This design was run with a modified .lib file in place of the original IHP SG13G2 PDK's. Gate delays, capacitances and power were changed (see the excerpt below), so these are not the results of the original IHP SG13G2. The PDK's .lef, .gds and wire RC files are unchanged.

[config.mk]
export PLATFORM = ihp-sg13g2
export DESIGN_NAME = usb_tx_sched_flat
export DESIGN_NICKNAME = d
export VERILOG_FILES = /design/src/rtl/usb_tx_sched_if.sv /design/src/rtl/usb_tx_sched.sv /design/src/flat_wrapper.sv
export SDC_FILE = /design/constraint.sdc
export NUM_CORES = 1
export LEC_CHECK = 0
export ABC_AREA = 0
export BUFFER_PORTS_ARGS = -buffer_cell sg13g2_buf_2
export CAP_MARGIN = 20
export CORE_AREA = 24 24 87 90
export DETAILED_ROUTE_END_ITERATION = 10
export DIE_AREA = 0 0 111 114
export GPL_TIMING_DRIVEN = 0
export LIB_FILES = /design/modified/sg13g2_stdcell_typ_1p20V_25C.lib
export PLACE_DENSITY = 0.67
export SYNTH_ARGS = -nofsm -noshare
export SYNTH_HDL_FRONTEND = slang
export SYNTH_SLANG_ARGS = --single-unit
[constraint.sdc]
create_clock -name clk -period 1.2 [get_ports clk]
set_clock_uncertainty 0.1 [all_clocks]
set_input_delay 0.24 -clock clk [delete_from_list [all_inputs] [get_ports clk]]
set_output_delay 0.24 -clock clk [all_outputs]
set_load 0.01 [all_outputs]
[src/rtl/usb_tx_sched_if.sv]
// usb_tx_sched_if: request/grant and TX-module signals of the USB TX scheduler.
// The scheduler takes the slave view; requesters and the TX module take the master view.
interface usb_tx_sched_if;
   logic       hs_req;
   logic [1:0] hs_pid;
   logic       hs_grant;
   logic       data_req;
   logic       data_grant;
   logic       stall_en;
   logic [6:0] buffer_occupancy;
   logic       tx_transfer_active;
   logic       tx_error;
   logic       tx_start;
   logic [1:0] tx_packet;
   logic       busy;
   logic       done;
   logic       fail;

   modport master (
      output hs_req, hs_pid, data_req, stall_en, buffer_occupancy,
             tx_transfer_active, tx_error,
      input  hs_grant, data_grant, tx_start, tx_packet, busy, done, fail
   );

   modport slave (
      input  hs_req, hs_pid, data_req, stall_en, buffer_occupancy,
             tx_transfer_active, tx_error,
      output hs_grant, data_grant, tx_start, tx_packet, busy, done, fail
   );
endinterface

[src/rtl/usb_tx_sched.sv]
// usb_tx_sched: arbitrates handshake and DATA0 requests onto the USB TX path,
// inserts the inter-packet gap, supervises the transfer and reports done/fail.
module usb_tx_sched #(
   parameter int GAP_CYCLES     = 16,
   parameter int TIMEOUT_CYCLES = 32,
   parameter int CNT_W          = 6
) (
   input  logic           clk,
   input  logic           n_rst,
   usb_tx_sched_if.slave  bus
);

   typedef enum logic [2:0] {
      ST_IDLE,
      ST_GAP,
      ST_START,
      ST_WAIT_ACT,
      ST_ACTIVE,
      ST_FIN
   } state_t;

   typedef enum logic [1:0] {
      PKT_DATA0 = 2'd0,
      PKT_ACK   = 2'd1,
      PKT_NAK   = 2'd2,
      PKT_STALL = 2'd3
   } pkt_t;

   localparam logic [CNT_W-1:0] GAP_LAST = CNT_W'(GAP_CYCLES - 1);
   localparam logic [CNT_W-1:0] TMO_LAST = CNT_W'(TIMEOUT_CYCLES - 1);

   // The shared counter must reach both terminal counts without saturating early.
   if (((1 << CNT_W) <= GAP_CYCLES) || ((1 << CNT_W) <= TIMEOUT_CYCLES)) begin : g_cnt_w_check
      $error("usb_tx_sched: CNT_W too narrow for GAP_CYCLES/TIMEOUT_CYCLES");
   end

   state_t           r_state;
   logic [CNT_W-1:0] r_cnt;
   logic             r_err_seen;
   pkt_t             r_pkt;

   state_t           w_state_nxt;
   logic [CNT_W-1:0] w_cnt_nxt;
   logic [CNT_W-1:0] w_cnt_inc;
   logic             w_err_nxt;
   pkt_t             w_pkt_nxt;
   logic             w_hs_grant;
   logic             w_data_grant;
   logic             w_tx_start;
   logic             w_done;
   logic             w_fail;

   // Saturating increment: the counter holds at all-ones instead of wrapping.
   assign w_cnt_inc = (r_cnt == '1) ? r_cnt : r_cnt + 1'b1;

   // State, counter, error flag and latched packet type.
   always_ff @(posedge clk or negedge n_rst) begin
      if (!n_rst) begin
         r_state    <= ST_IDLE;
         r_cnt      <= '0;
         r_err_seen <= 1'b0;
         r_pkt      <= PKT_NAK;
      end else begin
         // NOTE: non-blocking so every register samples the pre-edge values computed below.
         r_state    <= w_state_nxt;
         r_cnt      <= w_cnt_nxt;
         r_err_seen <= w_err_nxt;
         r_pkt      <= w_pkt_nxt;
      end
   end

   // Next-state logic, arbitration and the one-cycle output pulses.
   always_comb begin
      // NOTE: every target gets a default first so no path leaves one unassigned (no latches).
      w_state_nxt  = r_state;
      w_cnt_nxt    = r_cnt;
      w_err_nxt    = r_err_seen;
      w_pkt_nxt    = r_pkt;
      w_hs_grant   = 1'b0;
      w_data_grant = 1'b0;
      w_tx_start   = 1'b0;
      w_done       = 1'b0;
      w_fail       = 1'b0;

      unique case (r_state)
         ST_IDLE: begin
            if (bus.hs_req) begin
               w_hs_grant  = 1'b1;
               w_pkt_nxt   = (bus.hs_pid == 2'd0) ? PKT_NAK : pkt_t'(bus.hs_pid);
               w_cnt_nxt   = '0;
               w_err_nxt   = 1'b0;
               w_state_nxt = ST_GAP;
            end else if (bus.data_req) begin
               w_data_grant = 1'b1;
               if (bus.stall_en)
                  w_pkt_nxt = PKT_STALL;
               else if (bus.buffer_occupancy == 7'd0)
                  w_pkt_nxt = PKT_NAK;
               else
                  w_pkt_nxt = PKT_DATA0;
               w_cnt_nxt   = '0;
               w_err_nxt   = 1'b0;
               w_state_nxt = ST_GAP;
            end
         end
         ST_GAP: begin
            if (r_cnt == GAP_LAST) begin
               w_cnt_nxt   = '0;
               w_state_nxt = ST_START;
            end else begin
               w_cnt_nxt = w_cnt_inc;
            end
         end
         ST_START: begin
            w_tx_start  = 1'b1;
            w_cnt_nxt   = '0;
            w_state_nxt = ST_WAIT_ACT;
         end
         ST_WAIT_ACT: begin
            if (bus.tx_error)
               w_err_nxt = 1'b1;
            if (bus.tx_transfer_active) begin
               w_state_nxt = ST_ACTIVE;
            end else if (r_cnt == TMO_LAST) begin
               w_fail      = 1'b1;
               w_state_nxt = ST_IDLE;
            end else begin
               w_cnt_nxt = w_cnt_inc;
            end
         end
         ST_ACTIVE: begin
            if (bus.tx_error)
               w_err_nxt = 1'b1;
            if (!bus.tx_transfer_active)
               w_state_nxt = ST_FIN;
         end
         ST_FIN: begin
            w_done      = !r_err_seen;
            w_fail      = r_err_seen;
            w_state_nxt = ST_IDLE;
         end
         default: w_state_nxt = ST_IDLE;
      endcase
   end

   assign bus.hs_grant   = w_hs_grant;
   assign bus.data_grant = w_data_grant;
   assign bus.tx_start   = w_tx_start;
   assign bus.tx_packet  = r_pkt;
   assign bus.busy       = (r_state != ST_IDLE);
   assign bus.done       = w_done;
   assign bus.fail       = w_fail;

endmodule

[src/flat_wrapper.sv]
// flat-port wrapper written by rule: the top's interface ports become plain ports
module usb_tx_sched_flat 
#(
   parameter int GAP_CYCLES     = 16,
   parameter int TIMEOUT_CYCLES = 32,
   parameter int CNT_W          = 6
)
  (clk, n_rst, bus_hs_req, bus_hs_pid, bus_data_req, bus_stall_en, bus_buffer_occupancy, bus_tx_transfer_active, bus_tx_error, bus_hs_grant, bus_data_grant, bus_tx_start, bus_tx_packet, bus_busy, bus_done, bus_fail);
  usb_tx_sched_if bus_i ();
  input  logic clk;
  input  logic n_rst;
  input wire logic [$bits(bus_i.hs_req)-1:0] bus_hs_req;
  input wire logic [$bits(bus_i.hs_pid)-1:0] bus_hs_pid;
  input wire logic [$bits(bus_i.data_req)-1:0] bus_data_req;
  input wire logic [$bits(bus_i.stall_en)-1:0] bus_stall_en;
  input wire logic [$bits(bus_i.buffer_occupancy)-1:0] bus_buffer_occupancy;
  input wire logic [$bits(bus_i.tx_transfer_active)-1:0] bus_tx_transfer_active;
  input wire logic [$bits(bus_i.tx_error)-1:0] bus_tx_error;
  output wire logic [$bits(bus_i.hs_grant)-1:0] bus_hs_grant;
  output wire logic [$bits(bus_i.data_grant)-1:0] bus_data_grant;
  output wire logic [$bits(bus_i.tx_start)-1:0] bus_tx_start;
  output wire logic [$bits(bus_i.tx_packet)-1:0] bus_tx_packet;
  output wire logic [$bits(bus_i.busy)-1:0] bus_busy;
  output wire logic [$bits(bus_i.done)-1:0] bus_done;
  output wire logic [$bits(bus_i.fail)-1:0] bus_fail;
  assign bus_i.hs_req = bus_hs_req;
  assign bus_i.hs_pid = bus_hs_pid;
  assign bus_i.data_req = bus_data_req;
  assign bus_i.stall_en = bus_stall_en;
  assign bus_i.buffer_occupancy = bus_buffer_occupancy;
  assign bus_i.tx_transfer_active = bus_tx_transfer_active;
  assign bus_i.tx_error = bus_tx_error;
  assign bus_hs_grant = bus_i.hs_grant;
  assign bus_data_grant = bus_i.data_grant;
  assign bus_tx_start = bus_i.tx_start;
  assign bus_tx_packet = bus_i.tx_packet;
  assign bus_busy = bus_i.busy;
  assign bus_done = bus_i.done;
  assign bus_fail = bus_i.fail;
  usb_tx_sched #(.GAP_CYCLES(GAP_CYCLES), .TIMEOUT_CYCLES(TIMEOUT_CYCLES), .CNT_W(CNT_W)) u_core (.clk(clk), .n_rst(n_rst), .bus(bus_i));
endmodule
[ihp-sg13g2_excerpts/config.mk]
# From ihp-sg13g2/config.mk (excerpt)
# A value set with ?= is a default, which the design's own settings replace.
export DONT_USE_CELLS += \
sg13g2_lgcp_1 \
sg13g2_sighold \
sg13g2_slgcp_1 \
sg13g2_dfrbp_2
export IO_PLACER_V ?= Metal2
export IO_PLACER_H ?= Metal3
export CORE_MARGIN ?= 17.5
export PLACE_DENSITY ?= 0.65
export MIN_ROUTING_LAYER    ?= Metal2
export MAX_ROUTING_LAYER    ?= Metal5
[ihp-sg13g2_excerpts/tech.lef]
# From ihp-sg13g2/lef/sg13g2_tech.lef (excerpt)
LAYER Metal2
  TYPE ROUTING ;
  DIRECTION VERTICAL ;
  PITCH 0.48 ;
  WIDTH 0.20 ;
END Metal2
LAYER Metal3
  TYPE ROUTING ;
  DIRECTION HORIZONTAL ;
  PITCH 0.42 ;
  WIDTH 0.20 ;
END Metal3
LAYER Metal4
  TYPE ROUTING ;
  DIRECTION VERTICAL ;
  PITCH 0.48 ;
  WIDTH 0.20 ;
END Metal4
LAYER Metal5
  TYPE ROUTING ;
  DIRECTION HORIZONTAL ;
  PITCH 0.42 ;
  WIDTH 0.20 ;
END Metal5
# From ihp-sg13g2/lef/sg13g2_stdcell.lef (excerpt)
SITE CoreSite
  CLASS CORE ;
  SIZE 0.48 BY 3.78 ;
END CoreSite
[ihp-sg13g2_excerpts/setRC.tcl]
# From ihp-sg13g2/setRC.tcl (excerpt)
# Resistance in kohm and capacitance in pF, per um of wire. Final timing uses extracted values instead.
set_layer_rc -layer Metal2 -resistance 2.53519E-03 -capacitance 1.69121E-04
set_layer_rc -layer Metal3 -resistance 1.54329E-03 -capacitance 1.82832E-04
set_layer_rc -layer Metal4 -resistance 6.31424E-04 -capacitance 1.66454E-04
set_layer_rc -layer Metal5 -resistance 6.84051E-04 -capacitance 8.57431E-05
set_wire_rc -signal -resistance 2.07259E-03 -capacitance 1.73072E-04
set_wire_rc -clock -resistance 2.48603E-03 -capacitance 1.44812E-04
[ihp-sg13g2_excerpts/modified/cells.lib]
/* modified .lib (not the original values) */
/* Excerpt of the modified library that the flow read. Cells: for some kinds of gate, the type with
   the most instances after synthesis of the first run. Some cells of the worst setup path after
   layout of the first run are included. Some of that path's arcs have their delay table, with only
   the index points near the path's slews and loads. Where several tables fit an arc's edges, the
   slowest sets its delay; tables that set no delay on this path are left out. Further tables are
   examples, with their first few index points only. Everything else is left out. */
/* /design/modified/sg13g2_stdcell_typ_1p20V_25C.lib (modified) */
library (sg13g2_stdcell_typ_1p20V_25C) {
  delay_model : table_lookup;
  capacitive_load_unit (1,pf);
  leakage_power_unit : "1pW";
  time_unit : "1ns";
  voltage_unit : "1V";
  input_threshold_pct_fall : 50;
  input_threshold_pct_rise : 50;
  nom_voltage : 1.2;
  output_threshold_pct_fall : 50;
  output_threshold_pct_rise : 50;
  slew_lower_threshold_pct_fall : 20;
  slew_lower_threshold_pct_rise : 20;
  slew_upper_threshold_pct_fall : 80;
  slew_upper_threshold_pct_rise : 80;
  power_lut_template (POWER_7x7ds1) {
    variable_1 : input_transition_time;
    variable_2 : total_output_net_capacitance;
  }
  lu_table_template (TIMING_DELAY_7x7ds1) {
    variable_1 : input_net_transition;
    variable_2 : total_output_net_capacitance;
  }
  power_lut_template (passive_POWER_7x1ds1) {
    variable_1 : input_transition_time;
  }
  cell (sg13g2_a21oi_1) {
    area : 9.072;
    cell_leakage_power : 255.284;
    pin (Y) {
      direction : "output";
      function : "!((A1*A2)+B1)";
      internal_power () {
        related_pin : "B1";
        rise_power (POWER_7x7ds1) {
          index_1 ("0.0186, 0.0966");
          index_2 ("0.001, 0.0234");
          values ( \
            "0.00268983, 0.00322651", \
            "0.00261853, 0.00292801" \
          );
        }
      }
    }
    pin (A1) {
      direction : "input";
      capacitance : 0.00370712;
      rise_capacitance : 0.00367268;
      fall_capacitance : 0.00374156;
    }
    pin (A2) {
      direction : "input";
      capacitance : 0.00375087;
      rise_capacitance : 0.00380786;
      fall_capacitance : 0.00369389;
    }
    pin (B1) {
      direction : "input";
      capacitance : 0.0035403;
      rise_capacitance : 0.00362702;
      fall_capacitance : 0.00345358;
    }
  }
  cell (sg13g2_a221oi_1) {
    area : 14.5152;
    pin (Y) {
      direction : "output";
      function : "!((A1*A2)+(B1*B2)+C1)";
      timing () {
        related_pin : "B1";
        timing_sense : negative_unate;
        timing_type : combinational;
        when : "(A1 * !A2 * B2 * !C1)";
        cell_rise (TIMING_DELAY_7x7ds1) {
          index_1 ("0.0186, 0.0966");
          index_2 ("0.001, 0.0234");
          values ( \
            "0.0868464, 0.269571", \
            "0.111116, 0.296615" \
          );
        }
      }
    }
    pin (A1) {
      direction : "input";
      capacitance : 0.00364886;
      rise_capacitance : 0.00361774;
      fall_capacitance : 0.00367998;
    }
    pin (A2) {
      direction : "input";
      capacitance : 0.00369304;
      rise_capacitance : 0.00375243;
      fall_capacitance : 0.00363365;
    }
    pin (B1) {
      direction : "input";
      capacitance : 0.00359717;
      rise_capacitance : 0.00358694;
      fall_capacitance : 0.00360741;
    }
    pin (B2) {
      direction : "input";
      capacitance : 0.00371533;
      rise_capacitance : 0.00379486;
      fall_capacitance : 0.00363581;
    }
    pin (C1) {
      direction : "input";
      capacitance : 0.00351276;
      rise_capacitance : 0.00360805;
      fall_capacitance : 0.00341747;
    }
  }
  cell (sg13g2_and2_1) {
    area : 9.072;
    cell_leakage_power : 141.738;
    pin (X) {
      direction : "output";
      function : "(A*B)";
    }
    pin (A) {
      direction : "input";
      capacitance : 0.00266969;
      rise_capacitance : 0.00267159;
      fall_capacitance : 0.00266778;
    }
    pin (B) {
      direction : "input";
      capacitance : 0.00266293;
      rise_capacitance : 0.00271897;
      fall_capacitance : 0.00260688;
    }
  }
  cell (sg13g2_and2_2) {
    area : 10.8864;
    pin (X) {
      direction : "output";
      function : "(A*B)";
      timing () {
        related_pin : "A";
        timing_sense : positive_unate;
        timing_type : combinational;
        cell_fall (TIMING_DELAY_7x7ds1) {
          index_1 ("0.0186, 0.0966");
          index_2 ("0.001, 0.0468, 0.078");
          values ( \
            "0.0474097, 0.0909813, 0.115014", \
            "0.073353, 0.117642, 0.141808" \
          );
        }
      }
    }
    pin (A) {
      direction : "input";
      capacitance : 0.00266557;
      rise_capacitance : 0.00266977;
      fall_capacitance : 0.00266136;
    }
    pin (B) {
      direction : "input";
      capacitance : 0.00268088;
      rise_capacitance : 0.00274198;
      fall_capacitance : 0.00261978;
    }
  }
  cell (sg13g2_buf_2) {
    area : 9.072;
    pin (X) {
      direction : "output";
      function : "A";
      timing () {
        related_pin : "A";
        timing_sense : positive_unate;
        timing_type : combinational;
        cell_rise (TIMING_DELAY_7x7ds1) {
          index_1 ("0.0186, 0.0966");
          index_2 ("0.001, 0.0468, 0.078");
          values ( \
            "0.0510222, 0.114844, 0.15467", \
            "0.0850926, 0.149898, 0.18968" \
          );
        }
      }
    }
    pin (A) {
      direction : "input";
      capacitance : 0.00335265;
      rise_capacitance : 0.00340864;
      fall_capacitance : 0.00329667;
    }
  }
  cell (sg13g2_buf_8) {
    area : 23.5872;
    cell_leakage_power : 1094.45;
    pin (X) {
      direction : "output";
      function : "A";
    }
    pin (A) {
      direction : "input";
      capacitance : 0.0109642;
      rise_capacitance : 0.0111473;
      fall_capacitance : 0.0107811;
    }
  }
  cell (sg13g2_dfrbpq_1) {
    area : 48.9888;
    cell_leakage_power : 515.621;
    pin (Q) {
      direction : "output";
      function : "IQ";
      timing () {
        related_pin : "CLK";
        timing_sense : non_unate;
        timing_type : rising_edge;
        cell_fall (TIMING_DELAY_7x7ds1) {
          index_1 ("0.0186, 0.0966");
          index_2 ("0.001, 0.0234, 0.039");
          values ( \
            "0.0833139, 0.112924, 0.131615", \
            "0.103623, 0.133301, 0.152066" \
          );
        }
      }
    }
    pin (CLK) {
      direction : "input";
      capacitance : 0.00401604;
      rise_capacitance : 0.00430556;
      fall_capacitance : 0.00367826;
      internal_power () {
        rise_power (passive_POWER_7x1ds1) {
          index_1 ("0.0186, 0.0966");
          values ( \
            "0.0143608, 0.0138587" \
          );
        }
      }
    }
    pin (D) {
      direction : "input";
      capacitance : 0.00205845;
      rise_capacitance : 0.00204382;
      fall_capacitance : 0.00207309;
    }
    pin (RESET_B) {
      direction : "input";
      capacitance : 0.00737566;
      rise_capacitance : 0.00739006;
      fall_capacitance : 0.00736365;
    }
    ff (IQ,IQN) {
      clear : "RESET_B'";
      clocked_on : "CLK";
      next_state : "D";
    }
  }
  cell (sg13g2_inv_1) {
    area : 5.4432;
    cell_leakage_power : 68.0435;
    pin (Y) {
      direction : "output";
      function : "!(A)";
      timing () {
        related_pin : "A";
        timing_sense : negative_unate;
        timing_type : combinational;
        cell_rise (TIMING_DELAY_7x7ds1) {
          index_1 ("0.0186, 0.0966, 0.174");
          index_2 ("0.001, 0.0234, 0.039");
          values ( \
            "0.0197421, 0.081501, 0.123012", \
            "0.0382401, 0.122284, 0.165448", \
            "0.0474809, 0.154589, 0.202788" \
          );
        }
      }
    }
    pin (A) {
      direction : "input";
      capacitance : 0.00378503;
      rise_capacitance : 0.00385334;
      fall_capacitance : 0.00371674;
    }
  }
  cell (sg13g2_mux2_1) {
    area : 18.144;
    cell_leakage_power : 266.046;
    pin (X) {
      direction : "output";
      function : "(!S*A0)+(S*A1)";
      timing () {
        related_pin : "S";
        timing_sense : negative_unate;
        timing_type : combinational;
        when : "(A0 * !A1)";
        cell_fall (TIMING_DELAY_7x7ds1) {
          index_1 ("0.0186, 0.0966, 0.174");
          index_2 ("0.001, 0.0234");
          values ( \
            "0.099797, 0.147372", \
            "0.123834, 0.171358", \
            "0.139152, 0.18659" \
          );
        }
      }
    }
    pin (A0) {
      direction : "input";
      capacitance : 0.00375374;
      rise_capacitance : 0.00381106;
      fall_capacitance : 0.00369641;
    }
    pin (A1) {
      direction : "input";
      capacitance : 0.00389422;
      rise_capacitance : 0.00395132;
      fall_capacitance : 0.00383713;
    }
    pin (S) {
      direction : "input";
      capacitance : 0.00681792;
      rise_capacitance : 0.0068804;
      fall_capacitance : 0.00675544;
    }
  }
  cell (sg13g2_nand2_1) {
    area : 7.2576;
    cell_leakage_power : 125.118;
    pin (Y) {
      direction : "output";
      function : "!(A*B)";
      timing () {
        related_pin : "A";
        timing_sense : negative_unate;
        timing_type : combinational;
        cell_rise (TIMING_DELAY_7x7ds1) {
          index_1 ("0.0186, 0.0966, 0.174");
          index_2 ("0.001, 0.0234");
          values ( \
            "0.0159026, 0.0608022", \
            "0.0305939, 0.0906591", \
            "0.0379255, 0.114316" \
          );
        }
      }
    }
    pin (A) {
      direction : "input";
      capacitance : 0.00279935;
      rise_capacitance : 0.00283981;
      fall_capacitance : 0.00275889;
    }
    pin (B) {
      direction : "input";
      capacitance : 0.00288878;
      rise_capacitance : 0.00300315;
      fall_capacitance : 0.00277439;
    }
  }
  cell (sg13g2_nor2_1) {
    area : 7.2576;
    cell_leakage_power : 126.044;
    pin (Y) {
      direction : "output";
      function : "!(A+B)";
    }
    pin (A) {
      direction : "input";
      capacitance : 0.00428736;
      rise_capacitance : 0.00424717;
      fall_capacitance : 0.00432754;
    }
    pin (B) {
      direction : "input";
      capacitance : 0.00411587;
      rise_capacitance : 0.00421981;
      fall_capacitance : 0.00401193;
    }
  }
  cell (sg13g2_nor2b_2) {
    area : 12.7008;
    pin (Y) {
      direction : "output";
      function : "!(A+!B_N)";
      timing () {
        related_pin : "B_N";
        timing_sense : positive_unate;
        timing_type : combinational;
        cell_rise (TIMING_DELAY_7x7ds1) {
          index_1 ("0.0186, 0.0966");
          index_2 ("0.001, 0.0468, 0.078");
          values ( \
            "0.0738439, 0.201143, 0.285553", \
            "0.109589, 0.236999, 0.321677" \
          );
        }
      }
    }
    pin (A) {
      direction : "input";
      capacitance : 0.00799703;
      rise_capacitance : 0.00821745;
      fall_capacitance : 0.00777662;
    }
    pin (B_N) {
      direction : "input";
      capacitance : 0.00377946;
      rise_capacitance : 0.00384228;
      fall_capacitance : 0.00371665;
    }
  }
  cell (sg13g2_o21ai_1) {
    area : 9.072;
    cell_leakage_power : 146.902;
    pin (Y) {
      direction : "output";
      function : "!((A1+A2)*B1)";
      timing () {
        related_pin : "A1";
        timing_sense : negative_unate;
        timing_type : combinational;
        cell_rise (TIMING_DELAY_7x7ds1) {
          index_1 ("0.0186, 0.0966, 0.174");
          index_2 ("0.001, 0.0234");
          values ( \
            "0.0474575, 0.158775", \
            "0.0676973, 0.181783", \
            "0.0808576, 0.201473" \
          );
        }
      }
      internal_power () {
        related_pin : "B1";
        rise_power (POWER_7x7ds1) {
          index_1 ("0.0186, 0.0966");
          index_2 ("0.001, 0.0234");
          values ( \
            "0.00212315, 0.002767", \
            "0.00193088, 0.00247109" \
          );
        }
      }
    }
    pin (A1) {
      direction : "input";
      capacitance : 0.00370871;
      rise_capacitance : 0.0038106;
      fall_capacitance : 0.00360681;
    }
    pin (A2) {
      direction : "input";
      capacitance : 0.00367466;
      rise_capacitance : 0.00388029;
      fall_capacitance : 0.00346903;
    }
    pin (B1) {
      direction : "input";
      capacitance : 0.00353059;
      rise_capacitance : 0.00362958;
      fall_capacitance : 0.0034316;
    }
  }
  cell (sg13g2_or2_1) {
    area : 9.072;
    cell_leakage_power : 241.28;
    pin (X) {
      direction : "output";
      function : "(A+B)";
      timing () {
        related_pin : "A";
        timing_sense : positive_unate;
        timing_type : combinational;
        cell_rise (TIMING_DELAY_7x7ds1) {
          index_1 ("0.0186, 0.0966");
          index_2 ("0.001, 0.0234, 0.039");
          values ( \
            "0.0315654, 0.068511, 0.0928334", \
            "0.052377, 0.0896157, 0.113968" \
          );
        }
      }
    }
    pin (A) {
      direction : "input";
      capacitance : 0.00320937;
      rise_capacitance : 0.00319709;
      fall_capacitance : 0.00322165;
    }
    pin (B) {
      direction : "input";
      capacitance : 0.00298626;
      rise_capacitance : 0.00305365;
      fall_capacitance : 0.00291885;
    }
  }
}
The following results are with the modified .lib, not the original.
Cells and area after synthesis of the first run, for the excerpt's cell types
{ "synth_cells_by_type": {"columns": ["cell", "n", "area_um2"], "rows": [
  ["dfrbpq_1", 12, 587.9],
  ["inv_1", 11, 59.9],
  ["a21oi_1", 9, 81.6],
  ["o21ai_1", 9, 81.6],
  ["nor2_1", 8, 58.1],
  ["nand2_1", 7, 50.8],
  ["and2_1", 4, 36.3],
  ["or2_1", 3, 27.2],
  ["mux2_1", 2, 36.3],
  ["a221oi_1", 2, 29.0],
  ["buf_8", 1, 23.6],
  ["nor2b_2", 1, 12.7],
  ["and2_2", 1, 10.9],
  ["buf_2", 1, 9.1],
  ["types not in the excerpt (14)", 31, 331.9],
  ["total", 102, 1436.9]
]} }

Slew, load and delay along the final worst setup path of the first run
Loads are pin plus wire capacitance. Wire resistance can move a delay away from a plain table lookup.
{ "layout_launch": {"path_kind": "register to register", "launch_clock_arrival_ns": 0.1604} }
{ "layout_arcs": {"columns": ["cell", "arc", "edge_in_out", "input_wire_delay_ns", "in_slew_ns", "load_cap_pF", "arc_delay_ns", "out_arrival_ns"], "rows": [
  ["dfrbpq_1", "CLK->Q", "rise->fall", 0.0000, 0.0746, 0.0182, 0.1205, 0.2810],
  ["buf_8", "A->X", "fall->fall", 0.0001, 0.0344, 0.0202, 0.0704, 0.3515],
  ["buf_4", "A->X", "fall->fall", 0.0001, 0.0212, 0.0409, 0.0827, 0.4343],
  ["and2_2", "A->X", "fall->fall", 0.0008, 0.0406, 0.0121, 0.0653, 0.5004],
  ["a221oi_1", "B1->Y", "fall->rise", 0.0001, 0.0228, 0.0056, 0.1260, 0.6264],
  ["buf_4", "A->X", "rise->rise", 0.0000, 0.1244, 0.0096, 0.1186, 0.7450],
  ["buf_2", "A->X", "rise->rise", 0.0001, 0.0289, 0.0424, 0.1130, 0.8582],
  ["nor2b_2", "B_N->Y", "rise->rise", 0.0004, 0.0865, 0.0198, 0.1571, 1.0157],
  ["mux2_1", "S->X", "rise->fall", 0.0002, 0.0926, 0.0024, 0.1255, 1.1414]
]} }
{ "layout_path_end": {"arrival_ns": 1.1414, "required_time_ns": 1.2064, "slack_ns": 0.0650} }

The following results are with the modified .lib, not the original.
==> results.ini, run 1 <==
[clocking]
cts_hold_buf = 0
clk_latency_ns = 0.16
clockBufferDepth = 2
htreeDepth = 1
ctsRootBufferMaster = buf_2
cts_tree = built
cts.sinks = 12
clk_pin_slew_worst_paths_ns = 0.07
cts_inserted_buffers = 3

[grt]
grt_pass1_vias = 822
grt_max_degree = 9
track_usage_pct = 3.58
gr-total-overflow = 0
grt_pass1_wl_um = 5000
antenna_found_initial = 0

[synth]
synth_cell_types = 28
synthCells = 102
netlist_area_sq_um = 1440
yosys_warnings = 1
ys_ff_latch = 12
yosysSeqAreaShare_pct = 40.9
syn-mean-instance-area_sq_um = 14.1
synth_nets = 118

[floorplan]
tapCellCount = 0
io-pin-count = 24
die_y_um = 114
die_x_um = 111
start_util_pct = 37.8
dieArea_sq_um = 12700
core_sq_um = 3800
std_cell_rows = 16

[setup_path]
r2r-start = u_core.r_state[1]
setup.worst_path.start_class = flip-flop
crit_family = buffers and inverters
crit_buf_inv = 4
cp.arrival_ns = 1.14
cp-end-kind = flip-flop
crit_path_max_fanout = 8
r2r-end = u_core.r_cnt[0]
cp_data_required_time_ns = 1.21
max_stage_delay_ns = 0.16
crit_chain = buf_8 > buf_4 > and2_2 > a221oi_1 > buf_4 > buf_2 > nor2b_2 > mux2_1
worstRegToRegCells = 8
crit_type = flip-flop to flip-flop
startpoint = u_core.r_state[1]
slowest_stage = nor2b_2
r2r_setup_slack_ns = 0.06
crit_top_cell = buf_4

[timing]
tns_ns = 0
hold_viol_final = 0
timing.final.crit_period_ns = 1.14
maxSlewViolCount = 0
fmax_mhz = 881
tightest_slew_ns = 0.276
period_share_pct = 94.6
relSlewSlack_pct = 89.0
finalSetupViolCount = 0
whs_ns = 0.0930
drv_fanout = 0

[detailed_routing]
drt-total-wl_um = 3120
wl_metal4_um = 17
post-route-drc-count = 0
ant_nets = 0
first_pass_iters = 4
wl_metal2_um = 1630
wire_per_inst_um = 22.8
vias_per_cell = 5.80
drt_first_iter_violations = 69
wl_metal3_um = 1470
routed-via-count = 794
top_layer_used = Metal4

[layout]
final_common_cell = buf_2
layout_common_cells = 27 x buf_2, 11 x dfrbpq_1, 10 x inv_1
syn_to_final_growth_pct = 26.0
fin_nets = 155
layout-drive-gt1-share_pct = 31.4
n_antenna_cell = 0
final_cells = 137

[min_path]
hold_class = flip-flop to flip-flop
hold_start = u_core.r_err_seen
worstHoldEndpoint = u_core.r_err_seen
min_delay_path_depth = 2

[power]
pwr-share-clk_pct = 7.9
power_frac_comb_pct = 41.0
p_sw_mw = 0.569
ir_worst_vdd_mv = 6.29
internal-power_mw = 1.47
seqPwrFrac_pct = 51.1
p_sw_share_pct = 27.9
p_per_area_nw_per_um2 = 1130
total_power_mw = 2.04
leakage_nw = 173

[placement]
globalplace.congestion = 0.574
port-buffer-count = 23
place_hpwl_um = 2570
dp_cells = 131

[flow_run]
cap_violations = 0

[status]
outcome = finished clean

==> metal layers <==
metal   GRT usage, %  vias to the layer above
Metal1             -                      432
Metal3          6.08                        6
Metal5             0                        -
Metal4             0                        0
Metal2          8.56                      356
==> cells in the mapped netlist, drive strengths merged <==
cell    count  share of area (%)
nand3b      1               0.88
nand4       1               0.76
nor4        2                2.3
nor2        9                4.8
inv        11                4.2
and3        1               0.88
nand2b      5                3.2
nand3       1               0.63
or2         3                1.9
nand2       7                3.5
dfrbpq     12                 41
mux2        2                2.5
and2        5                3.3
nor3        7                4.4
a21oi       9                5.7
nor2b       3                2.1
a22oi       4                3.0
o21ai       9                5.7
a221oi      2                2.0
a21o        4                3.5
buf         4                3.8
==> flip-flops by register name, indices dropped and copies added, names as in the netlist <==
signal                cells
u_core.bus.tx_packet      2
u_core.r_cnt              6
u_core.r_err_seen         1
u_core.r_state            3
==> worst max-delay path by stage <==
| stage | endpoint | slack [ns] | cells after the start |
|---|---|---|---|
| after floorplan | u_core.r_cnt[0] | 0.25 | 5 |
| after global placement | u_core.r_cnt[0] | 0.08 | 6 |
| after detailed placement | u_core.r_cnt[0] | -0.1 | 7 |
| after CTS | bus_data_grant | 0.01 | 6 |
| after global routing | bus_data_grant | -0.003 | 5 |
| final | u_core.r_cnt[0] | 0.06 | 8 |
==> timing repair <==
action / 4_1_cts / 5_1_grt
setup endpoints to repair: 7 / 3
pin swaps: 1 / 4
gates resized for setup: 6 / 8
setup buffers: 0 / 3
==> worst min-delay path: stages (launching register included) <==
cell and delay (ns):
dfrbpq_1 0.12, o21ai_1 0.03, nand2_1 0.03
==> cell families after synthesis <==
family	Yosys count	share of synthesized area (%)
multiplexers	2	2.53
AO/OA/AOI/OAI	28	19.9
AND/OR/NAND/NOR	45	28.7
flip-flops	12	40.9
buffers and inverters	15	7.96
==> final cells by class <==
| type | count | area (sq um) |
|---|---|---|
| fillers | 246 | 1990 |
| multi-input cells | 75 | 764 |
| flip-flops and latches | 12 | 590 |
| repair buffers | 32 | 299 |
| plain buffers | 4 | 68.9 |
| inverters | 11 | 61.7 |
| clock buffers | 3 | 27.2 |
==> power groups by stage <==
stage / sequential [mW] / clock [mW] / combinational [mW]
detailed placement: 1.05 / 0 / 0.729
global route: 1.05 / 0.178 / 0.915
floorplan: 1.04 / 0 / 0.517
CTS: 1.03 / 0.165 / 0.749
finish: 1.04 / 0.161 / 0.836
global placement: 1.05 / 0 / 0.674
==> per-stage QoR <==
step	worst slack [ns]	utilization (%)	instance area, sq um
finish	0.0650	47.6	1810
global route	-0.00318	47.6	1810
CTS	0.00980	45.8	1740
detailed placement	-0.0995	44.4	1690
global placement	0.0839	43.3	1650
floorplan	0.246	-	1440
No activity file was read; power rests on OpenSTA's default activity.
==> run 2: changes to the inputs <==
--- a/config.mk
+++ b/config.mk
@@ -12,6 +12,7 @@
 export DETAILED_ROUTE_END_ITERATION = 10
 export DIE_AREA = 0 0 111 114
 export GPL_TIMING_DRIVEN = 0
+export HOLD_SLACK_MARGIN = 0.1
 export LIB_FILES = /design/modified/sg13g2_stdcell_typ_1p20V_25C.lib
 export PLACE_DENSITY = 0.67
 export SYNTH_ARGS = -nofsm -noshare
The following results are with the modified .lib, not the original.
==> results.ini, run 2 (same netlist as run 1, synthesis figures left out) <==
[detailed_routing]
wl_metal2_um = 1630
wl_metal3_um = 1480
ant_nets = 0
routed-via-count = 798
drt_first_iter_violations = 61
wl_metal4_um = 17
drt-total-wl_um = 3130
wire_per_inst_um = 22.7
post-route-drc-count = 0
top_layer_used = Metal4
first_pass_iters = 4
vias_per_cell = 5.78

[setup_path]
crit_chain = buf_8 > buf_4 > and2_2 > a221oi_1 > buf_4 > buf_2 > nor2b_2 > mux2_1
slowest_stage = nor2b_2
crit_family = buffers and inverters
cp.arrival_ns = 1.14
crit_path_max_fanout = 8
setup.worst_path.start_class = flip-flop
crit_top_cell = buf_4
cp-end-kind = flip-flop
crit_type = flip-flop to flip-flop
cp_data_required_time_ns = 1.21
max_stage_delay_ns = 0.16
crit_buf_inv = 4

[layout]
largest_register_ffs = 6
fin_nets = 156
syn_to_final_growth_pct = 27.1
layout-drive-gt1-share_pct = 31.2
layout_common_cells = 27 x buf_2, 11 x dfrbpq_1, 10 x inv_1
final_cells = 138
top_register = u_core.r_cnt
n_antenna_cell = 0
final_common_cell = buf_2

[grt]
grt_max_degree = 9
antenna_found_initial = 0
gr-total-overflow = 0
track_usage_pct = 3.58
grt_pass1_wl_um = 5000
grt_pass1_vias = 822

[clocking]
cts_tree = built
cts_inserted_buffers = 3
clockBufferDepth = 2
ctsRootBufferMaster = buf_2
htreeDepth = 1
clk_pin_slew_worst_paths_ns = 0.07
clk_latency_ns = 0.16
cts.sinks = 12

[floorplan]
start_util_pct = 37.8
std_cell_rows = 16
die_y_um = 114
dieArea_sq_um = 12700
die_x_um = 111
core_sq_um = 3800
tapCellCount = 0
io-pin-count = 24

[placement]
port-buffer-count = 23
dp_cells = 131
globalplace.congestion = 0.574
place_hpwl_um = 2570

[timing]
fmax_mhz = 881
whs_ns = 0.100
tightest_slew_ns = 0.276
maxSlewViolCount = 0
finalSetupViolCount = 0
hold_viol_final = 0
drv_fanout = 0
timing.final.crit_period_ns = 1.14
relSlewSlack_pct = 89.0
period_share_pct = 94.6

[min_path]
hold_class = flip-flop to flip-flop

[power]
leakage_nw = 172
ir_worst_vdd_mv = 6.03
p_per_area_nw_per_um2 = 1130

[flow_run]
cap_violations = 0

[status]
outcome = finished clean

==> run 2: worst paths after layout <==
| check | slack (ns) | endpoint | from | depth (start not counted) |
|---|---|---|---|---|
| min in group asynchronous | 0.25 | u_core.r_state[2] | n_rst | 2 |
| max | 0.06 | u_core.r_cnt[0] | u_core.r_state[1] | 8 |
| min reg2reg | 0.10 | u_core.bus.tx_packet[0] | u_core.bus.tx_packet[0] | 1 |
| max reg2reg | 0.06 | u_core.r_cnt[0] | u_core.r_state[1] | 8 |
| max in group asynchronous | 0.62 | u_core.bus.tx_packet[0] | n_rst | 2 |
| min | 0.10 | u_core.bus.tx_packet[0] | u_core.bus.tx_packet[0] | 1 |
==> run 2: cell type report <==
cell class,count,area (sq um)
Buffer,4,68.9
Clock buffer,3,27.2
Fill cell,247,1980
Inverter,11,61.7
Multi-Input combinational cell,75,764
Sequential cell,12,590
Timing Repair Buffer,33,316
==> run 2: layer usage <==
layer / up-vias / global-route usage, %
Metal5: - / 0
Metal1: 434 / -
Metal3: 6 / 6.08
Metal4: 0 / 0
Metal2: 358 / 8.56
==> run 2: stage by stage <==
stage	util (%)	total power [mW]	instance area, sq um	setup TNS (ns)	worst slack [ns]
2_1_floorplan	-	1.56	1440	0	0.246
3_3_place_gp	43.3	1.73	1650	0	0.0839
3_5_place_dp	44.4	1.77	1690	-0.220	-0.0995
4_1_cts	46.2	1.97	1760	0	0.00980
5_1_grt	48.0	2.17	1830	-0.00508	-0.00318
6_report	48.0	2.06	1830	0	0.0650
==> run 2: power breakdown <==
| part | total (mW) | internal (mW) | switching [mW] |
|---|---|---|---|
| logic | 0.859 | 0.470 | 0.389 |
| registers | 1.04 | 0.960 | 0.0810 |
| clock network | 0.161 | 0.0604 | 0.100 |
| total | 2.06 | 1.49 | 0.571 |
==> run 2: repair_timing <==
item,CTS,global route
setup buffers,0,3
endpoints found under the setup margin,7,3
gates resized for setup,6,8
endpoints found under the hold margin,1,0
hold buffers,1,0
pin swaps,1,4
